**src/rtl/note_pkg.sv**
```systemverilog
`default_nettype none
// ============================================================================
// Module   : note_pkg
// Brief    : Note-code and octave constants shared by the key and LED paths.
// Revision : 1.0
// ============================================================================
package note_pkg;

    localparam logic [4:0] NOTE_REST        = 5'd0;
    localparam logic [4:0] NOTE_INVALID     = 5'd31;
    localparam int         NOTES_PER_OCTAVE = 7;

    localparam logic [1:0] OCT_LOW  = 2'd0;
    localparam logic [1:0] OCT_MID  = 2'd1;
    localparam logic [1:0] OCT_HIGH = 2'd2;

    // keys[6] is note 1 (do) ... keys[0] is note 7 (si)
    function automatic logic [4:0] encode_note(input logic [6:0] keys, input logic [1:0] oct);
        logic [2:0] cnt;
        logic [4:0] idx;
        cnt = 3'd0;
        idx = 5'd0;
        for (int b = 0; b < 7; b++) begin
            if (keys[b]) begin
                cnt = cnt + 3'd1;
                idx = 5'(7 - b);
            end
        end
        if (cnt == 3'd0)
            return NOTE_REST;
        else if (cnt != 3'd1)
            return NOTE_INVALID;
        else
            return 5'(oct) * 5'(NOTES_PER_OCTAVE) + idx;
    endfunction

endpackage
`default_nettype wire

```
**src/rtl/debounce.sv**
```systemverilog
`default_nettype none
// ============================================================================
// Module   : debounce
// Brief    : 2-flop synchronizer followed by a counter-based debouncer.
// Revision : 1.0
// ============================================================================
module debounce #(
    parameter int DEBOUNCE_CYCLES = 200000,
    parameter int CNT_W           = 18
) (
    input  logic clk,
    input  logic rst,
    input  logic din_i,
    output logic dout_o
);

    localparam logic [CNT_W-1:0] CNT_LAST = CNT_W'(DEBOUNCE_CYCLES - 1);

    logic             sync1_q;
    logic             sync2_q;
    logic             db_q;
    logic             db_d;
    logic [CNT_W-1:0] cnt_q;
    logic [CNT_W-1:0] cnt_d;

    // Counter only survives while the synchronized input keeps disagreeing
    always_comb begin
        db_d  = db_q;
        cnt_d = '0;
        if (sync2_q != db_q) begin
            if (cnt_q == CNT_LAST)
                db_d = sync2_q;
            else
                cnt_d = cnt_q + CNT_W'(1);
        end
    end

    always_ff @(posedge clk or posedge rst) begin
        if (rst) begin
            sync1_q <= 1'b0;
            sync2_q <= 1'b0;
            db_q    <= 1'b0;
            cnt_q   <= '0;
        end else begin
            sync1_q <= din_i;
            sync2_q <= sync1_q;
            db_q    <= db_d;
            cnt_q   <= cnt_d;
        end
    end

    assign dout_o = db_q;

endmodule
`default_nettype wire

```
**src/rtl/keys_to_note.sv**
```systemverilog
`default_nettype none
// ============================================================================
// Module   : keys_to_note
// Brief    : Debounced note keys and octave buttons to 5-bit note code.
//            Define KEYS_TO_NOTE_OCTAVE_WRAP_EN to wrap octave at the limits.
// Revision : 1.0
// ============================================================================
module keys_to_note #(
    parameter int DEBOUNCE_CYCLES = 200000,
    parameter int CNT_W           = 18
) (
    input  logic       clk,
    input  logic       rst,
    input  logic [6:0] key,
    input  logic       oct_up,
    input  logic       oct_dn,
    output logic [4:0] note,
    output logic       note_valid,
    output logic [1:0] octave
);

    import note_pkg::*;

    logic [8:0] raw_w;
    logic [8:0] deb_w;
    logic [1:0] btn_prev_q;
    logic [1:0] octave_q;
    logic [1:0] octave_d;
    logic [4:0] note_q;
    logic [4:0] note_d;
    logic       note_valid_q;
    logic       up_rise_w;
    logic       dn_rise_w;

    assign raw_w = {oct_dn, oct_up, key};

    for (genvar g = 0; g < 9; g++) begin : g_deb
        debounce #(
            .DEBOUNCE_CYCLES (DEBOUNCE_CYCLES),
            .CNT_W           (CNT_W)
        ) u_debounce (
            .clk    (clk),
            .rst    (rst),
            .din_i  (raw_w[g]),
            .dout_o (deb_w[g])
        );
    end

    assign up_rise_w = deb_w[7] & ~btn_prev_q[0];
    assign dn_rise_w = deb_w[8] & ~btn_prev_q[1];

    always_comb begin
        octave_d = octave_q;
        if (up_rise_w && !dn_rise_w) begin
            if (octave_q == OCT_HIGH)
`ifdef KEYS_TO_NOTE_OCTAVE_WRAP_EN
                octave_d = OCT_LOW;
`else
                octave_d = OCT_HIGH;
`endif
            else
                octave_d = octave_q + 2'd1;
        end else if (dn_rise_w && !up_rise_w) begin
            if (octave_q == OCT_LOW)
`ifdef KEYS_TO_NOTE_OCTAVE_WRAP_EN
                octave_d = OCT_HIGH;
`else
                octave_d = OCT_LOW;
`endif
            else
                octave_d = octave_q - 2'd1;
        end
    end

    assign note_d = encode_note(deb_w[6:0], octave_q);

    always_ff @(posedge clk or posedge rst) begin
        if (rst) begin
            btn_prev_q   <= 2'b00;
            octave_q     <= OCT_MID;
            note_q       <= NOTE_REST;
            note_valid_q <= 1'b0;
        end else begin
            btn_prev_q   <= deb_w[8:7];
            octave_q     <= octave_d;
            note_q       <= note_d;
            note_valid_q <= (note_d != note_q);
        end
    end

    assign note       = note_q;
    assign note_valid = note_valid_q;
    assign octave     = octave_q;

endmodule
`default_nettype wire
```
**config.mk**
```make
export PLATFORM = asap7
export DESIGN_NAME = keys_to_note
export DESIGN_NICKNAME = d
export VERILOG_FILES = /design/src/rtl/note_pkg.sv /design/src/rtl/debounce.sv /design/src/rtl/keys_to_note.sv
export SDC_FILE = /design/constraint.sdc
export NUM_CORES = 1
export LEC_CHECK = 0
export BUFFER_PORTS_ARGS = -buffer_cell BUFx2_ASAP7_75t_R
export CORE_MARGIN = 2.5
export CORE_UTILIZATION = 58
export CORNER = WC
export CTS_BUF_LIST = BUFx4_ASAP7_75t_R
export CTS_CLUSTER_DIAMETER = 20
export DETAILED_ROUTE_END_ITERATION = 10
export GPL_TIMING_DRIVEN = 1
export PLACE_DENSITY = 0.8
export SLEW_MARGIN = 25
export SYNTH_ARGS = -nofsm -noshare
export SYNTH_HDL_FRONTEND = slang
export SYNTH_SLANG_ARGS = --single-unit
```
**constraint.sdc**
```tcl
# times in ps, capacitances in fF
create_clock -name clk -period 1380 [get_ports clk]
set_input_delay 138 -clock clk [delete_from_list [all_inputs] [get_ports clk]]
set_output_delay 138 -clock clk [all_outputs]
set_load 2 [all_outputs]
```
# [Word level (Yosys, flattened, before mapping)]
# Cells that the tools add are included.
[totals] ff_bits=199 input_bits=11 output_inout_bits=8 elab_cells=138
[op_classes] add_sub_neg=18 n_mul=1 n_eq_ne=21 muxes=38 bitwise_logic=4 n_reduce_logical=16
[op_table] op="$mux W18" count=18
[op_table] op="$add A18 B1 Y18 const B" count=9
[op_table] op="$eq A18 B18 Y1 const B" count=9
[op_table] op="$mux W5" count=8
[op_table] op="$mux W3" count=7
[op_table] op="$add A3 B1 Y3 const B" count=6
[op_table] op="$reduce_and A2 Y1" count=9
[op_table] op="$ne A1 B1 Y1" count=9
[op_table] op="$mux W2" count=4
[op_table] op="$add A5 B5 Y5" count=1
[op_table] op="$mul A2 B3 Y5 const B" count=1
[op_table] op="$ne A5 B5 Y1" count=1
[op_table] op="$logic_not A3 Y1" count=1
[op_table] op="$ne A3 B1 Y1 const B" count=1
[op_table] op="$add A2 B1 Y2 const B" count=1
[op_table] op="$and A1 B1 Y1" count=2
[op_table] op="$eq A2 B2 Y1 const B" count=1
[op_table] op="$logic_and A1 B1 Y1" count=2
[op_table] op="$logic_not A1 Y1" count=2
[op_table] op="$logic_not A2 Y1" count=1
[op_table] op="$not A1 Y1" count=2
[op_table] op="$reduce_bool A2 Y1" count=1
[op_table] op="$sub A2 B1 Y2 const B" count=1
[op_table] op="$mux W1" count=1

# [Logic depth before layout (Yosys ltp)]
# Gate-level depths: netlist (run 1).
[logic_depth] ltp_word=17 mapped_depth=12 mapped_depth_nobuf=11

# [Hierarchy]
# Synthesis (run 1) repeated with hierarchy kept, for this count alone.
[unflattened] hier_cells=1009 hier_area_um2=155.744
[modules_own_cells] module="debounce" n_inst=9 cells_each=101 area_each_um2=15.878 seq_area_each_um2=7.961
[modules_own_cells] module="keys_to_note" n_inst=1 cells_each=100 area_each_um2=12.845 seq_area_each_um2=3.791

# [Worst setup path before layout (run 1)]
# OpenSTA, ideal clock, no wires.
[synth_timing] path_kind="reg2reg" start="register g_deb[1].u_debounce.db_q" end="register note_valid_q, in the netlist note_valid" setup_ps=35.7 t_arrival_ps=658.6 t_required_ps=1344.3 path_slack_ps=685.6 path_stages_with_launch=12 n_path_buf=1 synth_period_minus_slack_ps=694.4 cell_sequence="DFFASRHQNx1 -> BUFx2 -> NAND2x1 -> AND3x1 -> OA21x2 -> FAx1 -> OR2x2 -> FAx1 -> AND2x2 -> AOI22x1 -> AO31x2 -> AO221x1"
[synth_between] elab_chain_len=15 word_cells_on_any_way=23 classes_between="add/sub (6); eq/ne (2); mux (14); reduce/logical (1)"
[synth_lines] item="start: declaration" line_no="debounce.sv:21" text="logic db_q;"
[synth_lines] item="start signal: assignment" line_no="debounce.sv:42" text="db_q <= 1'b0;"
[synth_lines] item="start signal: assignment" line_no="debounce.sv:47" text="db_q <= db_d;"
[synth_lines] item="$mux W3" line_no="note_pkg.sv:24" text="if (keys[b]) begin"
[synth_lines] item="$add A3 B1 Y3" line_no="note_pkg.sv:25" text="cnt = cnt + 3'd1;"
[synth_lines] item="$mux W3" line_no="note_pkg.sv:24"
[synth_lines] item="$add A3 B1 Y3" line_no="note_pkg.sv:25"
[synth_lines] item="$mux W3" line_no="note_pkg.sv:24"
[synth_lines] item="$add A3 B1 Y3" line_no="note_pkg.sv:25"
[synth_lines] item="$mux W3" line_no="note_pkg.sv:24"
[synth_lines] item="$add A3 B1 Y3" line_no="note_pkg.sv:25"
[synth_lines] item="$mux W3" line_no="note_pkg.sv:24"
[synth_lines] item="$add A3 B1 Y3" line_no="note_pkg.sv:25"
[synth_lines] item="$mux W3" line_no="note_pkg.sv:24"
[synth_lines] item="$ne A3 B1 Y1" line_no="note_pkg.sv:31" text="else if (cnt != 3'd1)"
[synth_lines] item="$mux W5" line_no="note_pkg.sv:31"
[synth_lines] item="$mux W5 (*)" line_no="note_pkg.sv:29" text="if (cnt == 3'd0)"
[synth_lines] item="$ne A5 B5 Y1 (*)" line_no="keys_to_note.sv:87" text="note_valid_q <= (note_d != note_q);"
[synth_lines] item="end signal: assignment" line_no="keys_to_note.sv:87"
[synth_lines] item="end: declaration" line_no="keys_to_note.sv:31" text="logic note_valid_q;"
# Every way passes the cells marked *; elsewhere a longest branch is shown, timed or not.
# A chain may end at the register's enable or synchronous reset.

# [Worst setup path in the final report (run 1)]
# Same ends and word-level chain as after synthesis.

==> results.txt, run 1 <==
----------------------------------------------------
[Flow run]
  Count of maximum capacitance violations ... 0

[Synth]
  Cell count after synthesis ... 883
  Area share of the leading cell type in the synthesized netlist ... 53.5%
  Synthesis warning total ... 1
  Main area contributors after synthesis ... DFFASRHQNx1_ASAP7_75t_R 54%, AND3x1_ASAP7_75t_R 8.0%, NAND2x1_ASAP7_75t_R 6.5%
  Post-Synthesis Mean Instance Area ... 0.160 um^2
  Area of the mapped netlist ... 141 um^2
  Register bit count reported by yosys ... 199
  Prevailing post-synth register cell ... DFFASRHQNx1_ASAP7_75t_R
  Post-synthesis async set-or-reset flop share ... 100%
  Top-count cell post-synth ... DFFASRHQNx1_ASAP7_75t_R
  Cell type with the largest total area after synthesis ... DFFASRHQNx1_ASAP7_75t_R
  Top post-synthesis cells by count ... 199 x DFFASRHQNx1_ASAP7_75t_R, 129 x AND3x1_ASAP7_75t_R, 104 x NAND2x1_ASAP7_75t_R, 70 x INVx1_ASAP7_75t_R, 55 x OR3x1_ASAP7_75t_R
  Sequential share of the synthesized area ... 53.5%
  Library cells used by synthesis ... 35

[Floorplanning]
  Number of primary I/O pins ... 19
  Cell Rows ... 57
  Overall die width ... 20.6 um
  Core region area ... 239 um^2
  Initial Utilization ... 58.9%
  Die outline area ... 424 um^2
  Die Y ... 20.6 um

[Pwr]
  Reported leakage power ... 1540 nW
  VDD IR max ... 0.000635 V
  Power Density ... 1080 nW/um^2
  Overall Power ... 0.172 mW

[Setup path]
  Cell at the slowest stage of the critical path ... DFFASRHQNx1_ASAP7_75t_R
  Max stage delay on crit path ... 154 ps
  Arrival time of data at the critical path endpoint ... 867 ps
  Most numerous cell on the critical path ... FAx1_ASAP7_75t_R
  Crit path required time ... 1471 ps
  Setup CP Type ... flop to flop
  Sum of buffers and inverters on the critical path ... 0
  Worst Path Max Fanout ... 10
  Ordered list of cells on the worst path ... NAND2x1 -> AND3x1 -> OA21x2 -> FAx1 -> OR2x2 -> FAx1 -> AND2x2 -> AOI22x1 -> AO31x2 -> AO221x1
  Startpoint class of the critical path ... flop
  Type of element capturing the critical path ... flop
  Crit-path leading delay family ... adder cells

[STA]
  Final hold viol count ... 0
  Final total negative setup slack ... 0 ps
  Setup repair after global routing missed its margin ... no
  Headroom to the max-slew limit ... 29.5%
  Final Slew Violations ... 0
  Portion of the clock cycle consumed by the worst path in the final layout ... 56.3%
  Number of failing setup endpoints in the final timing report ... 0
  Max Fclk ... 1.29 GHz
  Minimum period implied by the final worst setup slack ... 776 ps
  Slew @ Worst Pin ... 226 ps
  Maximum clock skew at final layout ... 13.7 ps

[Clocking]
  Clock latency of the later-clocked register in the worst-skew pair ... 122 ps
  Clock root buffer master ... BUFx4_ASAP7_75t_R
  Number of levels the H-tree was split into ... 4
  Worst-case clock buffer depth ... 2
  Clock buffers created by TritonCTS ... 17
  Clock transition at path regs ... 49 ps
  # clock sinks ... 199
  Postcts setup bufs ... 0
  Clock tree from TritonCTS ... done

[Cells and area]
  Fraction of final layout cells with drive strength greater than 1 ... 22.4%
  Fillcell total ... 1167
  Layout Area Growth over Synthesis ... 12.4%
  Final layout net count ... 1124
  Diodes inserted ... 0
  Final std cell area, no fill ... 158 um^2

[Drt]
  Wire length on M4 ... 159 um
  First DRT Iteration DRCs ... 254
  Antenna Violating Nets Remaining ... 0
  Post-route DRC ... 0
  M3 Routed Length ... 1070 um
  DR pass1 iterations ... 4
  M2 Wirelength ... 792 um
  Routed wire length per instance ... 1.66 um
  Total detailed-routing wirelength ... 2050 um
  Avg Vias per Cell ... 6.88
  Total vias in the final route ... 8494

[Placement]
  Dpl cell area ... 153 um^2
  Final RePlAce weighted congestion ... 0.544
  I/O Buffers ... 18
  Post-DP HPWL ... 1470 um

[GRT]
  Overall track demand over capacity in global routing ... 5.87%
  First-pass GRT wire length ... 3490 um
  Vias in the first global route ... 7858
  Pin count of the biggest net entering global routing ... 76
  Overflow after GRT ... 0

[Min path]
  Class of the tightest hold or removal check ... input pin to flop

[Outcome]
  Outcome ... complete, no violations

----------------------------------------------------
## state kept, by name, indices dropped and copies added, names as in the netlist
register	count
btn_prev_q	2
g_deb.u_debounce.cnt_q	162
g_deb.u_debounce.dout_o	9
g_deb.u_debounce.sync1_q	9
g_deb.u_debounce.sync2_q	9
note	5
note_valid	1
octave	2
## worst reg2reg max path: cells and delay by family (launching register included)
family,cells,stage delay (ps)
AO/OA/AOI/OAI,4,130
flip-flops,1,154
adder cells (fa/ha/maj),2,243
AND/OR/NAND/NOR,4,225
## power by group
| group | leakage, nW | internal [mW] | switching, mW | total [mW] |
|---|---|---|---|---|
| sequential | 377 | 0.0792 | 0.00225 | 0.0819 |
| combinational | 1100 | 0.00453 | 0.00859 | 0.0142 |
| clock | 58.8 | 0.0248 | 0.0508 | 0.0757 |
## kinds of logic after synthesis
| kind of cell | count (synthesis) | synth area share (%) |
|---|---|---|
| compound gates | 82 | 6.93 |
| flops | 199 | 53.5 |
| buf+inv | 90 | 3.21 |
| fa+ha+maj | 7 | 0.910 |
| xor+xnor | 58 | 6.60 |
| other cells | 1 | 0.0310 |
| simple gates | 446 | 28.8 |
## through the flow
| stage | util [%] | cells | hold WS, ps | setup WS (ps) |
|---|---|---|---|---|
| finish | 66.2 | 1235 | 11.3 | 604 |
| global route | 66.2 | 1235 | 0.147 | 568 |
| detailed placement | 64.0 | 1195 | 68.7 | 605 |
| global placement | 64.0 | 1195 | 67.1 | 623 |
| CTS | 65.7 | 1227 | 6.00 | 599 |
| floorplan | - | 1081 | 67.2 | 34.9 |
## layer usage
metal	global-route usage, %	share of wire, %	up-vias
M1	-	-	3249
M2	13.2	39	4857
M3	12.2	52	358
M4	1.90	7.8	30
M5	1.27	1.3	0
M6	0	0	0
M7	0	0	-
## repair_timing
| item | 4_1_cts | 5_1_grt |
|---|---|---|
| gates resized for setup | 0 | 0 |
| endpoints found under the hold margin | 0 | 6 |
| hold buffers | 0 | 6 |
## cell type report
cell class              instances  area [um^2]  share of cell area, %
flip-flops and latches        199         75.4                   47.6
multi-input cells             593         61.0                   38.5
tie cells                     199         8.70                   5.49
well taps                     114         3.32                   2.10
inverters                      70         3.11                   1.96
repair buffers                 28         2.62                   1.66
clock inverters                14         2.41                   1.52
clock buffers                  18         1.84                   1.16
## cell usage in the layout, fill, tap and decap left out, drive strengths merged, types with 2 or more instances in the layout
master	instances
AND2	46
AND3	129
AND4	9
AO21	2
AO211	2
AOI21	4
BUF	46
CKINVDC	4
DFFASRHQN	199
FA	5
INV	80
MAJ	2
NAND2	104
NOR2	4
OA21	22
OA211	5
OAI21	40
OR2	48
OR3	55
OR4	19
OR5	30
TIEHI	199
XNOR2	15
XOR2	43
## path summary, 6_finish.rpt
check / start / end / slack (ps) / cells past startpoint
min in group asynchronous: rst / g_deb[3].u_debounce.cnt_q[0] / 50 / 2
worst min-delay path: key[5] / g_deb[5].u_debounce.sync1_q / 11 / 1
worst min register to register: g_deb[6].u_debounce.sync1_q / g_deb[6].u_debounce.sync2_q / 62 / 1
worst max register to register: g_deb[1].u_debounce.dout_o / note_valid / 604 / 10
max in group asynchronous: rst / g_deb[6].u_debounce.dout_o / 1083 / 5
worst max-delay path: g_deb[1].u_debounce.dout_o / note_valid / 604 / 10
Note: power is estimated with default switching activity, not from simulation.
==> run 2: changes to the inputs <==
--- a/config.mk
+++ b/config.mk
@@ -7,13 +7,13 @@
 export LEC_CHECK = 0
 export BUFFER_PORTS_ARGS = -buffer_cell BUFx2_ASAP7_75t_R
 export CORE_MARGIN = 2.5
-export CORE_UTILIZATION = 58
+export CORE_UTILIZATION = 64
 export CORNER = WC
 export CTS_BUF_LIST = BUFx4_ASAP7_75t_R
 export CTS_CLUSTER_DIAMETER = 20
 export DETAILED_ROUTE_END_ITERATION = 10
 export GPL_TIMING_DRIVEN = 1
-export PLACE_DENSITY = 0.8
+export PLACE_DENSITY = 0.83
 export SLEW_MARGIN = 25
 export SYNTH_ARGS = -nofsm -noshare
 export SYNTH_HDL_FRONTEND = slang
==> constraint.sdc (replaced) <==
# times in ps, capacitances in fF
create_clock -name clk -period 800 [get_ports clk]
set_input_delay 80 -clock clk [delete_from_list [all_inputs] [get_ports clk]]
set_output_delay 80 -clock clk [all_outputs]
set_load 2 [all_outputs]
==> run 2 against run 1 <==
Largest power group unchanged; via count grew 1.3%; sequential cell count stayed put; power increased by 69%; highest routed layer unchanged; sequential share of layout area is 0.49 points lower; core utilization increased by 8.0 points; critical path depth unchanged; clock power grew 62%; final cell count grew 1.7%; clock skew fell by 2.2 ps.
==> results.txt, run 2 (same netlist as run 1, synthesis figures left out) <==
----------------------------------------------------
[Outcome]
  Outcome ... complete, no violations

[GRT]
  Overflow after GRT ... 0
  Vias in the first global route ... 7730
  Pin count of the biggest net entering global routing ... 96
  Overall track demand over capacity in global routing ... 6.36%
  First-pass GRT wire length ... 3470 um

[Setup path]
  Worst setup path endpoint ... note_valid
  Max stage delay on crit path ... 131 ps
  Reg-to-reg setup timing slack ... 60 ps
  Worst r2r src ... g_deb[0].u_debounce.dout_o
  Startpoint class of the critical path ... flop
  Cell at the slowest stage of the critical path ... FAx1_ASAP7_75t_R
  Arrival time of data at the critical path endpoint ... 826 ps
  Length in cells of the worst reg-to-reg path ... 10
  Ordered list of cells on the worst path ... NAND2x1 -> AND3x1 -> OA21x2 -> FAx1 -> OR2x2 -> FAx1 -> AND2x2 -> AOI22x1 -> AO31x2 -> AO221x1
  Crit path required time ... 886 ps
  Critical R2R Capture ... note_valid
  Type of element capturing the critical path ... flop
  Setup CP Type ... flop to flop
  Critical path depth ... 10
  Critical Path Start ... g_deb[0].u_debounce.dout_o
  Sum of buffers and inverters on the critical path ... 0
  Worst Path Max Fanout ... 5
  Most numerous cell on the critical path ... FAx1_ASAP7_75t_R
  Crit-path leading delay family ... adder cells

[Clocking]
  Clock root buffer master ... BUFx4_ASAP7_75t_R
  # clock sinks ... 199
  Clock tree from TritonCTS ... done
  Number of levels the H-tree was split into ... 4
  Worst-case clock buffer depth ... 2
  Clock latency of the later-clocked register in the worst-skew pair ... 118 ps
  Clock buffers created by TritonCTS ... 17
  Clock transition at path regs ... 48 ps
  # resized after CTS ... 0

[Drt]
  DR pass1 iterations ... 4
  M2 Wirelength ... 814 um
  Routed wire length per instance ... 1.64 um
  Total detailed-routing wirelength ... 2060 um
  Total vias in the final route ... 8601
  M3 Routed Length ... 1060 um
  First DRT Iteration DRCs ... 313
  Post-route DRC ... 0
  Wire length on M4 ... 158 um
  Avg Vias per Cell ... 6.85
  Antenna Violating Nets Remaining ... 0

[STA]
  Minimum period implied by the final worst setup slack ... 740 ps
  Number of failing setup endpoints in the final timing report ... 0
  Final total negative setup slack ... 0 ps
  Final Slew Violations ... 0
  Headroom to the max-slew limit ... 49.3%
  Setup repair after global routing missed its margin ... no
  Slew @ Worst Pin ... 162 ps
  Max Fclk ... 1.35 GHz
  Portion of the clock cycle consumed by the worst path in the final layout ... 92.5%
  Final hold viol count ... 0
  Minimum hold slack ... 10.0 ps
  Maximum clock skew at final layout ... 11.5 ps

[Cells and area]
  End-of-flow core utilization ... 74.2%
  Layout Area Growth over Synthesis ... 13.5%
  Final std cell area, no fill ... 160 um^2
  Diodes inserted ... 0
  Largest register by flop count ... g_deb.u_debounce.cnt_q
  Number of cells in the finished layout apart from fillers ... 1256
  Fraction of final layout cells with drive strength greater than 1 ... 24.2%
  Highest-count cells in the layout ignoring fill and taps ... 199 x DFFASRHQNx1_ASAP7_75t_R, 199 x TIEHIx1_ASAP7_75t_R, 129 x AND3x1_ASAP7_75t_R, 104 x NAND2x1_ASAP7_75t_R, 69 x INVx1_ASAP7_75t_R
  Final layout net count ... 1151
  Max FFs per register ... 162

[Pwr]
  Reported leakage power ... 1570 nW
  VDD IR max ... 0.00123 V
  Power Density ... 1810 nW/um^2

[Min path]
  Class of the tightest hold or removal check ... input pin to flop

[Floorplanning]
  Cell Rows ... 54
  Initial Utilization ... 65.3%
  Die outline area ... 394 um^2
  Number of primary I/O pins ... 19
  Die Y ... 19.8 um
  Overall die width ... 19.8 um
  Core region area ... 216 um^2

[Placement]
  # placed instances ... 1195
  I/O Buffers ... 18
  Final RePlAce weighted congestion ... 0.543
  Post-DP HPWL ... 1420 um
  Dpl cell area ... 153 um^2

[Flow run]
  Count of maximum capacitance violations ... 0

----------------------------------------------------
run 2: worst register-to-register path, stage by stage (launching register included):
cell	delay [ps]
DFFASRHQNx1_ASAP7_75t_R	129
NAND2x1_ASAP7_75t_R	44
AND3x1_ASAP7_75t_R	43
OA21x2_ASAP7_75t_R	35
FAx1_ASAP7_75t_R	114
OR2x2_ASAP7_75t_R	58
FAx1_ASAP7_75t_R	131
AND2x2_ASAP7_75t_R	66
AOI22x1_ASAP7_75t_R	23
AO31x2_ASAP7_75t_R	34
AO221x1_ASAP7_75t_R	35
run 2: worst min-delay path by stage:
stage                           startpoint                           to  slack (ps)  depth (start not counted)
2_1_floorplan                       key[0]  g_deb[0].u_debounce.sync1_q          61                          0
3_3_place_gp   g_deb[7].u_debounce.sync1_q  g_deb[7].u_debounce.sync2_q          67                          1
4_1_cts                             oct_dn  g_deb[8].u_debounce.sync1_q           3                          3
5_1_grt                             key[3]  g_deb[3].u_debounce.sync1_q           2                          3
3_5_place_dp   g_deb[8].u_debounce.sync1_q  g_deb[8].u_debounce.sync2_q          70                          1
6_report                            key[3]  g_deb[3].u_debounce.sync1_q          10                          3
run 2: routing by layer:
| metal | global-route usage, % | share of wire (%) | vias up |
|---|---|---|---|
| M7 | 0 | 0 | - |
| M4 | 1.85 | 7.7 | 21 |
| M5 | 1.10 | 1.2 | 0 |
| M1 | - | - | 3304 |
| M6 | 0 | 0 | 0 |
| M3 | 12.7 | 51 | 363 |
| M2 | 15.5 | 40 | 4913 |
run 2: timing repair:
| action | 4_1_cts | 5_1_grt |
|---|---|---|
| hold buffers | 18 | 7 |
| setup buffers | 0 | 0 |
| endpoints found under the hold margin | 9 | 15 |
run 2: power by group:
part	switching (mW)	total, mW	leakage (nW)	internal [mW]
logic	0.0153	0.0256	1140	0.00913
clock network	0.0839	0.123	52.6	0.0393
registers	0.00389	0.141	377	0.137
total	0.103	0.290	1570	0.185
run 2: layout make-up:
class | instances | area, um^2
flip-flops and latches | 199 | 75.4
multi-input cells | 593 | 61.0
fillers | 1072 | 55.7
tie cells | 199 | 8.70
repair buffers | 55 | 4.81
well taps | 108 | 3.15
inverters | 70 | 3.13
clock inverters | 15 | 2.10
clock buffers | 17 | 1.74
run 2: per-stage QoR:
| step | power, mW | setup slack [ps] |
|---|---|---|
| floorplan | 0.165 | 106 |
| global placement | 0.168 | 85.6 |
| detailed placement | 0.168 | 75.3 |
| CTS | 0.289 | 66.1 |
| global route | 0.301 | 36.1 |
| finish | 0.290 | 60.3 |
==> run 3: changes to the inputs <==
--- a/config.mk
+++ b/config.mk
@@ -7,14 +7,15 @@
 export LEC_CHECK = 0
 export BUFFER_PORTS_ARGS = -buffer_cell BUFx2_ASAP7_75t_R
 export CORE_MARGIN = 2.5
-export CORE_UTILIZATION = 64
+export CORE_UTILIZATION = 40
 export CORNER = WC
 export CTS_BUF_LIST = BUFx4_ASAP7_75t_R
 export CTS_CLUSTER_DIAMETER = 20
 export DETAILED_ROUTE_END_ITERATION = 10
 export GPL_TIMING_DRIVEN = 1
-export PLACE_DENSITY = 0.83
 export SLEW_MARGIN = 25
 export SYNTH_ARGS = -nofsm -noshare
 export SYNTH_HDL_FRONTEND = slang
+export SYNTH_HIERARCHICAL = 1
+export SYNTH_MINIMUM_KEEP_SIZE = 0
 export SYNTH_SLANG_ARGS = --single-unit
==> run 3 against run 2 <==
Global-route usage shrank 1.4 points; clock-buffer cell count is the same; power shrank 1.5%; hold slack gained 21 ps; sequential share of layout area shrank 2.4 points; sequential cell count is the same; final area grew 5.5%; register-to-register slack lost 34 ps.
==> results.txt, run 3 <==
----------------------------------------------------
[Drt]
  Avg Vias per Cell ... 6.90
  Routed wire length per instance ... 1.80 um
  Antenna Violating Nets Remaining ... 0
  First DRT Iteration DRCs ... 200
  Total detailed-routing wirelength ... 2450 um
  Post-route DRC ... 0
  DR pass1 iterations ... 4
  Total vias in the final route ... 9387

[Cells and area]
  Diodes inserted ... 0
  Largest register by flop count ... g_deb.u_debounce/cnt_q
  Final layout net count ... 1218
  Fillcell total ... 1876
  Max FFs per register ... 162
  Highest-count cells in the layout ignoring fill and taps ... 199 x DFFASRHQNx1_ASAP7_75t_R, 199 x TIEHIx1_ASAP7_75t_R, 98 x INVx1_ASAP7_75t_R, 81 x OAI21x1_ASAP7_75t_R, 75 x AND3x1_ASAP7_75t_R
  Fraction of final layout cells with drive strength greater than 1 ... 27.0%
  Layout Area Growth over Synthesis ... 8.39%

[GRT]
  Pin count of the biggest net entering global routing ... 22
  Overflow after GRT ... 0
  Overall track demand over capacity in global routing ... 4.92%
  First-pass GRT wire length ... 4110 um
  Vias in the first global route ... 8587

[Setup path]
  Setup CP Type ... flop to flop
  Startpoint class of the critical path ... flop
  Worst r2r src ... g_deb[1].u_debounce/dout_o
  Critical Path Start ... g_deb[1].u_debounce/dout_o
  Max stage delay on crit path ... 105 ps
  Ordered list of cells on the worst path ... INVx1 -> OR2x2 -> INVx1 -> OR3x1 -> AOI21x1 -> FAx1 -> OR3x1 -> FAx1 -> XNOR2x2 -> XNOR2x2 -> MAJx2 -> XNOR2x1 -> OR4x1 -> AND3x1 -> OR4x1
  Worst Path Max Fanout ... 4
  Type of element capturing the critical path ... flop
  Arrival time of data at the critical path endpoint ... 888 ps
  Cell at the slowest stage of the critical path ... DFFASRHQNx1_ASAP7_75t_R
  Crit path required time ... 914 ps

[STA]
  Headroom to the max-slew limit ... 52.6%
  Slew @ Worst Pin ... 152 ps
  Minimum period implied by the final worst setup slack ... 774 ps
  Portion of the clock cycle consumed by the worst path in the final layout ... 96.7%
  Number of failing setup endpoints in the final timing report ... 0
  Final Slew Violations ... 0
  Final total negative setup slack ... 0 ps
  Max Fclk ... 1.29 GHz
  Maximum clock skew at final layout ... 9.59 ps
  Setup repair after global routing missed its margin ... no
  Final hold viol count ... 0
  Setup ws final ... 26.2 ps

[Pwr]
  Reported leakage power ... 1630 nW
  Power Density ... 1690 nW/um^2
  VDD IR max ... 0.00104 V

[Outcome]
  Outcome ... complete, no violations

[Synth]
  Area share of the leading cell type in the synthesized netlist ... 48.4%
  Sequential share of the synthesized area ... 48.4%
  Top-count cell post-synth ... DFFASRHQNx1_ASAP7_75t_R
  Post-synthesis async set-or-reset flop share ... 100%
  Top post-synthesis cells by count ... 199 x DFFASRHQNx1_ASAP7_75t_R, 98 x INVx1_ASAP7_75t_R, 81 x OAI21x1_ASAP7_75t_R, 75 x AND3x1_ASAP7_75t_R, 68 x OR3x1_ASAP7_75t_R
  Post-Synthesis Mean Instance Area ... 0.154 um^2
  Library cells used by synthesis ... 37
  Main area contributors after synthesis ... DFFASRHQNx1_ASAP7_75t_R 48%, OAI21x1_ASAP7_75t_R 6.1%, AND3x1_ASAP7_75t_R 4.2%
  Cell count after synthesis ... 1009
  Synthesis warning total ... 41
  Register bit count reported by yosys ... 199
  Cell type with the largest total area after synthesis ... DFFASRHQNx1_ASAP7_75t_R
  Area of the mapped netlist ... 156 um^2
  Prevailing post-synth register cell ... DFFASRHQNx1_ASAP7_75t_R

[Floorplanning]
  Cell Rows ... 72
  Die Y ... 24.7 um
  Core region area ... 382 um^2
  Overall die width ... 24.7 um
  Die outline area ... 612 um^2
  Initial Utilization ... 40.8%
  Number of primary I/O pins ... 19

[Min path]
  Class of the tightest hold or removal check ... input pin to flop
  Origin of the worst min-delay path ... key[4]

[Clocking]
  # resized after CTS ... 0
  Clock tree from TritonCTS ... done
  Clock latency of the later-clocked register in the worst-skew pair ... 121 ps
  Worst-case clock buffer depth ... 2
  Clock root buffer master ... BUFx4_ASAP7_75t_R
  # clock sinks ... 199
  Number of levels the H-tree was split into ... 4
  Clock transition at path regs ... 48 ps
  Clock buffers created by TritonCTS ... 17

[Placement]
  Post-DP HPWL ... 1760 um
  Final RePlAce weighted congestion ... 0.554
  Post-placement setup slack ... 32.8 ps
  I/O Buffers ... 18

[Flow run]
  Count of maximum capacitance violations ... 0

----------------------------------------------------
==> run 3: cell types whose count changed in the layout (fill, tap and decap cells not counted), sizes merged, moves of 10 or more <==
cell,previous run,this run
AND3,129,75
AO21,2,15
BUF,72,82
INV,82,113
NAND2,104,49
NOR2,4,21
OA21,22,12
OA211,5,48
OAI21,40,81
OR3,55,78
OR4,19,57
OR5,30,10
XNOR2,15,29
XOR2,43,19
==> run 3: worst paths after layout <==
path	to	slack, ps	cells after the start
setup / recovery	note_valid	26	15
setup reg to reg	note_valid	26	15
min in group asynchronous	g_deb[1].u_debounce/dout_o	39	4
hold reg to reg	g_deb[1].u_debounce/sync2_q	60	1
hold / removal	g_deb[4].u_debounce/sync1_q	31	4
max in group asynchronous	g_deb[4].u_debounce/cnt_q[9]	584	5
==> run 3: area by class of cell <==
| cell class | count | area, um^2 | share of cell area (%) |
|---|---|---|---|
| clock inverter | 15 | 1.52 | 0.898 |
| sequential | 199 | 75.4 | 44.7 |
| tie | 199 | 8.70 | 5.16 |
| inverter | 99 | 4.34 | 2.57 |
| multi-input combinational | 623 | 68.1 | 40.4 |
| timing repair buffer | 65 | 4.75 | 2.82 |
| clock buffer | 17 | 1.74 | 1.03 |
| tap | 144 | 4.20 | 2.49 |
==> run 3: report_power, final <==
| part | switching (mW) | leakage [nW] | total, mW | internal [mW] |
|---|---|---|---|---|
| registers | 0.00395 | 377 | 0.141 | 0.137 |
| clock network | 0.0810 | 48.8 | 0.119 | 0.0377 |
| logic | 0.0156 | 1210 | 0.0257 | 0.00884 |
==> run 3: critical path: cells and delay by family, from the launching register on <==
kind	cells	cell delay, ps
flip-flops	1	105
AND/OR/NAND/NOR	6	284
XOR/XNOR	3	140
adder cells (fa/ha/maj)	3	174
buffers and inverters	2	38
AO/OA/AOI/OAI	1	24
==> run 3: cells by family after synthesis <==
group / Yosys count / synth area share [%]
simple gates: 379 / 22.9
flops: 199 / 48.4
compound gates: 188 / 15.0
buf+inv: 177 / 7.55
xor+xnor: 48 / 5.00
other cells: 10 / 0.281
fa+ha+maj: 8 / 0.814
==> run 3: what timing repair did <==
item                                   4_1_cts  5_1_grt
endpoints found under the hold margin       12        2
setup endpoints to repair                    0        1
hold buffers                                27        2
setup buffers                                0        1
==> run 3: layer usage <==
| layer | GRT usage, % | wire length (um) |
|---|---|---|
| M5 | 1.03 | 39 |
| M7 | 0 | 0 |
| M6 | 0 | 0 |
| M3 | 9.59 | 1220 |
| M2 | 11.8 | 1050 |
| M4 | 1.55 | 143 |
==> run 3: metrics by stage <==
stage	instances	cell area (um^2)	util, %	hold WS [ps]	power, mW
2_1_floorplan	1198	164	-	61.1	0.166
3_3_place_gp	1299	163	42.8	68.7	0.169
3_5_place_dp	1299	163	42.8	67.9	0.169
4_1_cts	1358	169	44.1	0.690	0.289
5_1_grt	1361	169	44.2	16.1	0.298
6_report	1361	169	44.2	31.1	0.285
